`config.mk`:
```
export PLATFORM = asap7
export DESIGN_NAME = sat_counter
export DESIGN_NICKNAME = d
export VERILOG_FILES = /design/src/rtl/sat_counter.sv
export SDC_FILE = /design/constraint.sdc
export NUM_CORES = 1
export LEC_CHECK = 0
export ABC_AREA = 1
export BUFFER_PORTS_ARGS = -buffer_cell BUFx2_ASAP7_75t_R
export CAP_MARGIN = 10
export CORE_MARGIN = 1
export CORE_UTILIZATION = 62
export CORNER = TC
export DETAILED_ROUTE_END_ITERATION = 6
export HOLD_SLACK_MARGIN = 2.0
export PLACE_DENSITY = 0.86
export SLEW_MARGIN = 10
export SYNTH_ARGS = -nofsm -noshare
export SYNTH_HDL_FRONTEND = slang
export SYNTH_SLANG_ARGS = --single-unit
```
`constraint.sdc`:
```
# times in ps, capacitances in fF
create_clock -name clk -period 504 [get_ports clk]
set_input_delay 100.8 -clock clk [delete_from_list [all_inputs] [get_ports clk]]
set_output_delay 100.8 -clock clk [all_outputs]
set_load 5 [all_outputs]
```
`src/rtl/sat_counter.sv`:
```
// Saturating up-counter with synchronous clear; clear has priority over increment.
module sat_counter #(
   parameter int W = 16
) (
   input  logic         clk,
   input  logic         rst_n,
   input  logic         inc,
   input  logic         clr,
   output logic [W-1:0] cnt
);

   logic [W-1:0] cnt_q;
   logic [W-1:0] cnt_d;

   always_comb begin
      cnt_d = cnt_q;
      if (clr) begin
         cnt_d = '0;
      end else if (inc && (cnt_q != {W{1'b1}})) begin
         cnt_d = cnt_q + W'(1);
      end else begin
         cnt_d = cnt_q;
      end
   end

   always_ff @(posedge clk or negedge rst_n) begin
      if (!rst_n) begin
         cnt_q <= '0;
      end else begin
         cnt_q <= cnt_d;
      end
   end

   assign cnt = cnt_q;

endmodule

```
## After elaboration in Yosys (flattened, before gate mapping)

Index checks and enable logic that the tools add are counted.

- Register bits after elaboration: 16
- Output and inout port bits: 16
- Logic and storage cells: 7

- Equal/unequal tests: 1
- Multiplexer cells: 2
- Add/sub/neg operators: 1
- Reduce and logical (&&, ||, !) cells: 2

Operator list:

| kind | count |
|---|---|
| two-way mux 16 bit | 2 |
| adder 16 x 1 -> 16 bit, second input constant | 1 |
| != test 16 bit, second input constant | 1 |
| nonzero test 2 bit | 1 |
| logical AND 1 bit | 1 |

## Depth between registers and ports, before layout

- Depth in word-level cells: 4
- Depth in mapped cells: 8

## Worst setup path before layout

No wires, ideal clock.

- Path kind: reg2reg
- From: reg cnt_q[3], in the netlist cnt[3]
- To: reg cnt_q[14], in the netlist cnt[14]
- Clock period less this slack: 297.3 ps
- Cell stages (with the launch flop): 8
- Library setup time: 25.4 ps
- Setup slack: 206.7 ps
- Arrival time: 271.9 ps
- Cells stage by stage: DFFASRHQNx1 > NOR2x2 > NAND2x2 > NOR2x2 > AOI21x1 > BUFx6f > NOR3x1 > AOI21x1

- Cells in the longest elaborated chain, start to end: 3
- Elaborated cells on any way between the ends: 6
- Classes of those cells: add/sub: 1; eq/ne: 1; mux: 2; reduce/logical: 2

RTL lines:

| element | line | RTL |
|---|---|---|
| from (decl) | 12 | `logic [W-1:0] cnt_q;` |
| from (signal assigned) | 30 | `cnt_q <= cnt_d;` |
| adder 16 x 1 -> 16 bit or != test 16 bit (tied branches) | 20, 19 |  |
| two-way mux 16 bit or logical AND 1 bit (tied branches) | 19 | `end else if (inc && (cnt_q != {W{1'b1}})) begin` |
| two-way mux 16 bit or nonzero test 2 bit (tied branches) | n/a |  |

Parallel ways exist; a longest one is shown, timed or not. The select of a mux whose other input is x is not followed.
A chain may end at the register's enable or synchronous reset.

## Worst setup path in the final report

- From: reg cnt_q[3], in the netlist cnt[3]
- To: reg cnt_q[11], in the netlist cnt[11]

Same word-level chain as after synthesis.

==> key figures <==
Cells and area
  • Share of layout cells above drive strength 1: a little over a quarter
  • Final Util: 74.1%
  • Max reg flops: 16
  • Number of fillers in the final layout: between 150 and 200
  • Layout area overhead: 15.7%
  • Final-stage net count: approximately 180
  • ANT cells: 0

Yosys
  • Number of synthesized register bits: 16
  • Seq/Total Area, Yosys: between 30% and 40%
  • Cell area after synthesis: approximately 19 um^2
  • Syn avg cell area: between 0.1 and 0.15 um^2
  • YS warnings: 1
  • Cell variety after synth: 22
  • Post-Synthesis Cells: 142

Clock tree
  • Clock Sinks: 16
  • Root Buffer: BUFx2
  • Clock Latency Late Sink: 43 ps
  • CTS max path bufs: 2
  • Clock transition at path regs: 27 ps
  • CTS tree: done
  • CTS Buf Count: 3
  • H-tree depth: 1
  • # hold bufs at CTS: 0
  • Post_cts resized: 0
  • Post-CTS setup buffers: 0

Floorplan
  • Full die area: 56.5 um^2
  • Die Ht: approximately 7.5 um
  • Initial core utilization: between 60% and 70%
  • Core Footprint: around 30 um^2
  • Die width: around 7.5 um
  • I/O Pins: 20
  • # rows: 20

Setup path
  • Reg-to-reg endpoint: cnt[11]$_DFFE_PN0P_
  • WP data arrival: 384 ps
  • Worst EP required: 540 ps
  • R2R depth: 8
  • R2R Path Start: cnt[3]$_DFFE_PN0P_
  • Startpoint Class: flip-flop
  • Critical path type: flip-flop to flip-flop
  • Worst reg-to-reg setup slack: ~160 ps
  • Crit end category: flip-flop
  • Crit path max fanout: 10
  • CP startpoint: cnt[3]$_DFFE_PN0P_

Pwr
  • Leakage: ~14 nW
  • Power Density: 3330 nW/um^2
  • Maximum VDD drop: about 0.0023 V

STA
  • Fin crit share: approximately 69%
  • Fin crit period: approximately 350 ps
  • Max Clk Rate: about 2900 MHz
  • Slew margin rel.: ~64%
  • Final Max Tran Viols: 0
  • Post-route setup TNS: 0 ps
  • Worst slew pin tran: between 100 and 150 ps
  • RSZ-0062 raised after global routing: no
  • Final hold vios: 0
  • Clock skew: around 3.4 ps
  • Final setup violation count: 0
  • Fin Hold WS: approximately 60 ps

Detailed routing
  • Vias per cell: 5.77
  • Initial detailed-routing violation count: 31
  • Wl on M2: between 100 and 150 um
  • Remaining antenna violation count: 0
  • Detail Route M4 WL: 26 um
  • Vias: about 1,200
  • Drt pass-1 iters: 2
  • Avg WL per Cell: approximately 1.5 um
  • # DRC: 0
  • Drt total wl: 319 um
  • Routed length on M3: between 150 and 200 um

GRT
  • M2 track demand over resource: around 14%
  • GR peak layer: M3
  • Global Route M4 Usage: under 10%
  • M3 global-route usage: about 16%
  • Largest net degree at the start of global routing: 20
  • Total grt overflow: 0
  • Number of global-route vias before repair: around 1,200
  • First-pass GRT wire length: 534 um
  • Gr usage total: ~7.3%

Placed design
  • Port Buffers: 19
  • Dpl hpwl: approximately 260 um
  • RD Place Congestion: between 0.4 and 0.5

Hold path
  • Hold crit path type: primary input to asynchronous set/reset pin

Status
  • Status: finished clean

Job
  • Max Cap Viol: 0
[logic make-up (layout without fill, tap and decap cells)]
group	after synthesis	after routing	share of synthesized area (%)
flops	16	16	32.2
buf+inv	27	46	9.44
xor+xnor	6	6	5.10
compound gates	29	29	17.5
other cells	1	16	0.232
simple gates	63	63	35.6
[routing by layer]
layer	up-vias	part of all wire, %
M6	0	0
M3	58	54
M4	14	8.2
M7	-	0
M1	492	-
M2	682	34
M5	0	2.8
[metrics by stage]
| step | setup WS [ps] | cell area (um^2) | std cells | total power [mW] |
|---|---|---|---|---|
| final | 156 | 21.8 | 216 | 0.0727 |
| after global routing | 150 | 21.8 | 216 | 0.0757 |
| after global placement | 150 | 21.4 | 212 | 0.0553 |
| after CTS | 157 | 21.8 | 216 | 0.0734 |
| after detailed placement | 164 | 21.6 | 213 | 0.0562 |
| after floorplan | 207 | 19.5 | 157 | 0.0515 |
[cell usage in the layout (no fill, tap or decap), types with 3 or more instances in the layout]
cell type / synthesis / layout
NAND2x1: 20 / 20
INVx2: 3 / 3
AND2x2: 3 / 3
XOR2x2: 6 / 6
INVx1: 19 / 19
DFFASRHQNx1: 16 / 16
NAND2x2: 3 / 3
TIEHIx1: 1 / 16
NAND3x1: 4 / 4
BUFx2: 0 / 22
NOR3x1: 6 / 6
AO21x1: 4 / 4
NOR2x2: 5 / 5
NOR2x1: 19 / 19
OAI21x1: 7 / 7
AOI21x1: 15 / 15
[power by group]
group / internal (mW) / switching, mW
logic: 0.00814 / 0.0160
registers: 0.0274 / 0.00367
clock network: 0.00620 / 0.0112
total: 0.0417 / 0.0309
[Yosys cell counts]
master / n / area share, %
BUFx12: 1 / 1.2
NOR3x1: 6 / 5.1
NAND2x2: 3 / 2.3
AO21x1: 4 / 1.9
AND3x1: 2 / 0.93
OA21x2: 2 / 1.1
NAND3x1: 4 / 3.4
AND2x2: 3 / 1.4
NOR2x1: 19 / 8.8
OR2x2: 1 / 0.46
OAI21x1: 7 / 4.3
INVx5: 1 / 0.54
AOI21x1: 15 / 9.3
AOI211x1: 1 / 0.93
NOR2x2: 5 / 3.9
INVx1: 19 / 4.4
XOR2x2: 6 / 5.1
TIEHIx1: 1 / 0.23
BUFx6f: 3 / 2.3
INVx2: 3 / 0.93
NAND2x1: 20 / 9.3
DFFASRHQNx1: 16 / 32
[worst max path at each step]
stage,slack [ps],cells after the start,endpoint
after CTS,157,8,cnt[11]$_DFFE_PN0P_
after global placement,150,7,cnt[11]$_DFFE_PN0P_
after global routing,150,8,cnt[11]$_DFFE_PN0P_
final,156,8,cnt[11]$_DFFE_PN0P_
after detailed placement,164,8,cnt[11]$_DFFE_PN0P_
after floorplan,207,7,cnt[14]$_DFFE_PN0P_
[area by class of cell]
| cell class | count | area, um^2 | area share [%] |
|---|---|---|---|
| flip-flops and latches | 16 | 6.07 | 27.8 |
| inverters | 23 | 1.11 | 5.08 |
| repair buffers | 20 | 1.59 | 7.29 |
| clock buffers | 3 | 0.219 | 1.00 |
| well taps | 40 | 1.17 | 5.35 |
| multi-input cells | 98 | 11.0 | 50.3 |
| tie cells | 16 | 0.700 | 3.21 |
[critical path: stages, from the launching register on]
cell and delay (ps):
DFFASRHQNx1 88, NOR2x2 26, NAND2x2 25, NOR2x2 28, AOI21x1 57, BUFx10 48
INVx5 13, NAND2x2 31, AOI21x1 20
(Power assumes the default switching activity.)
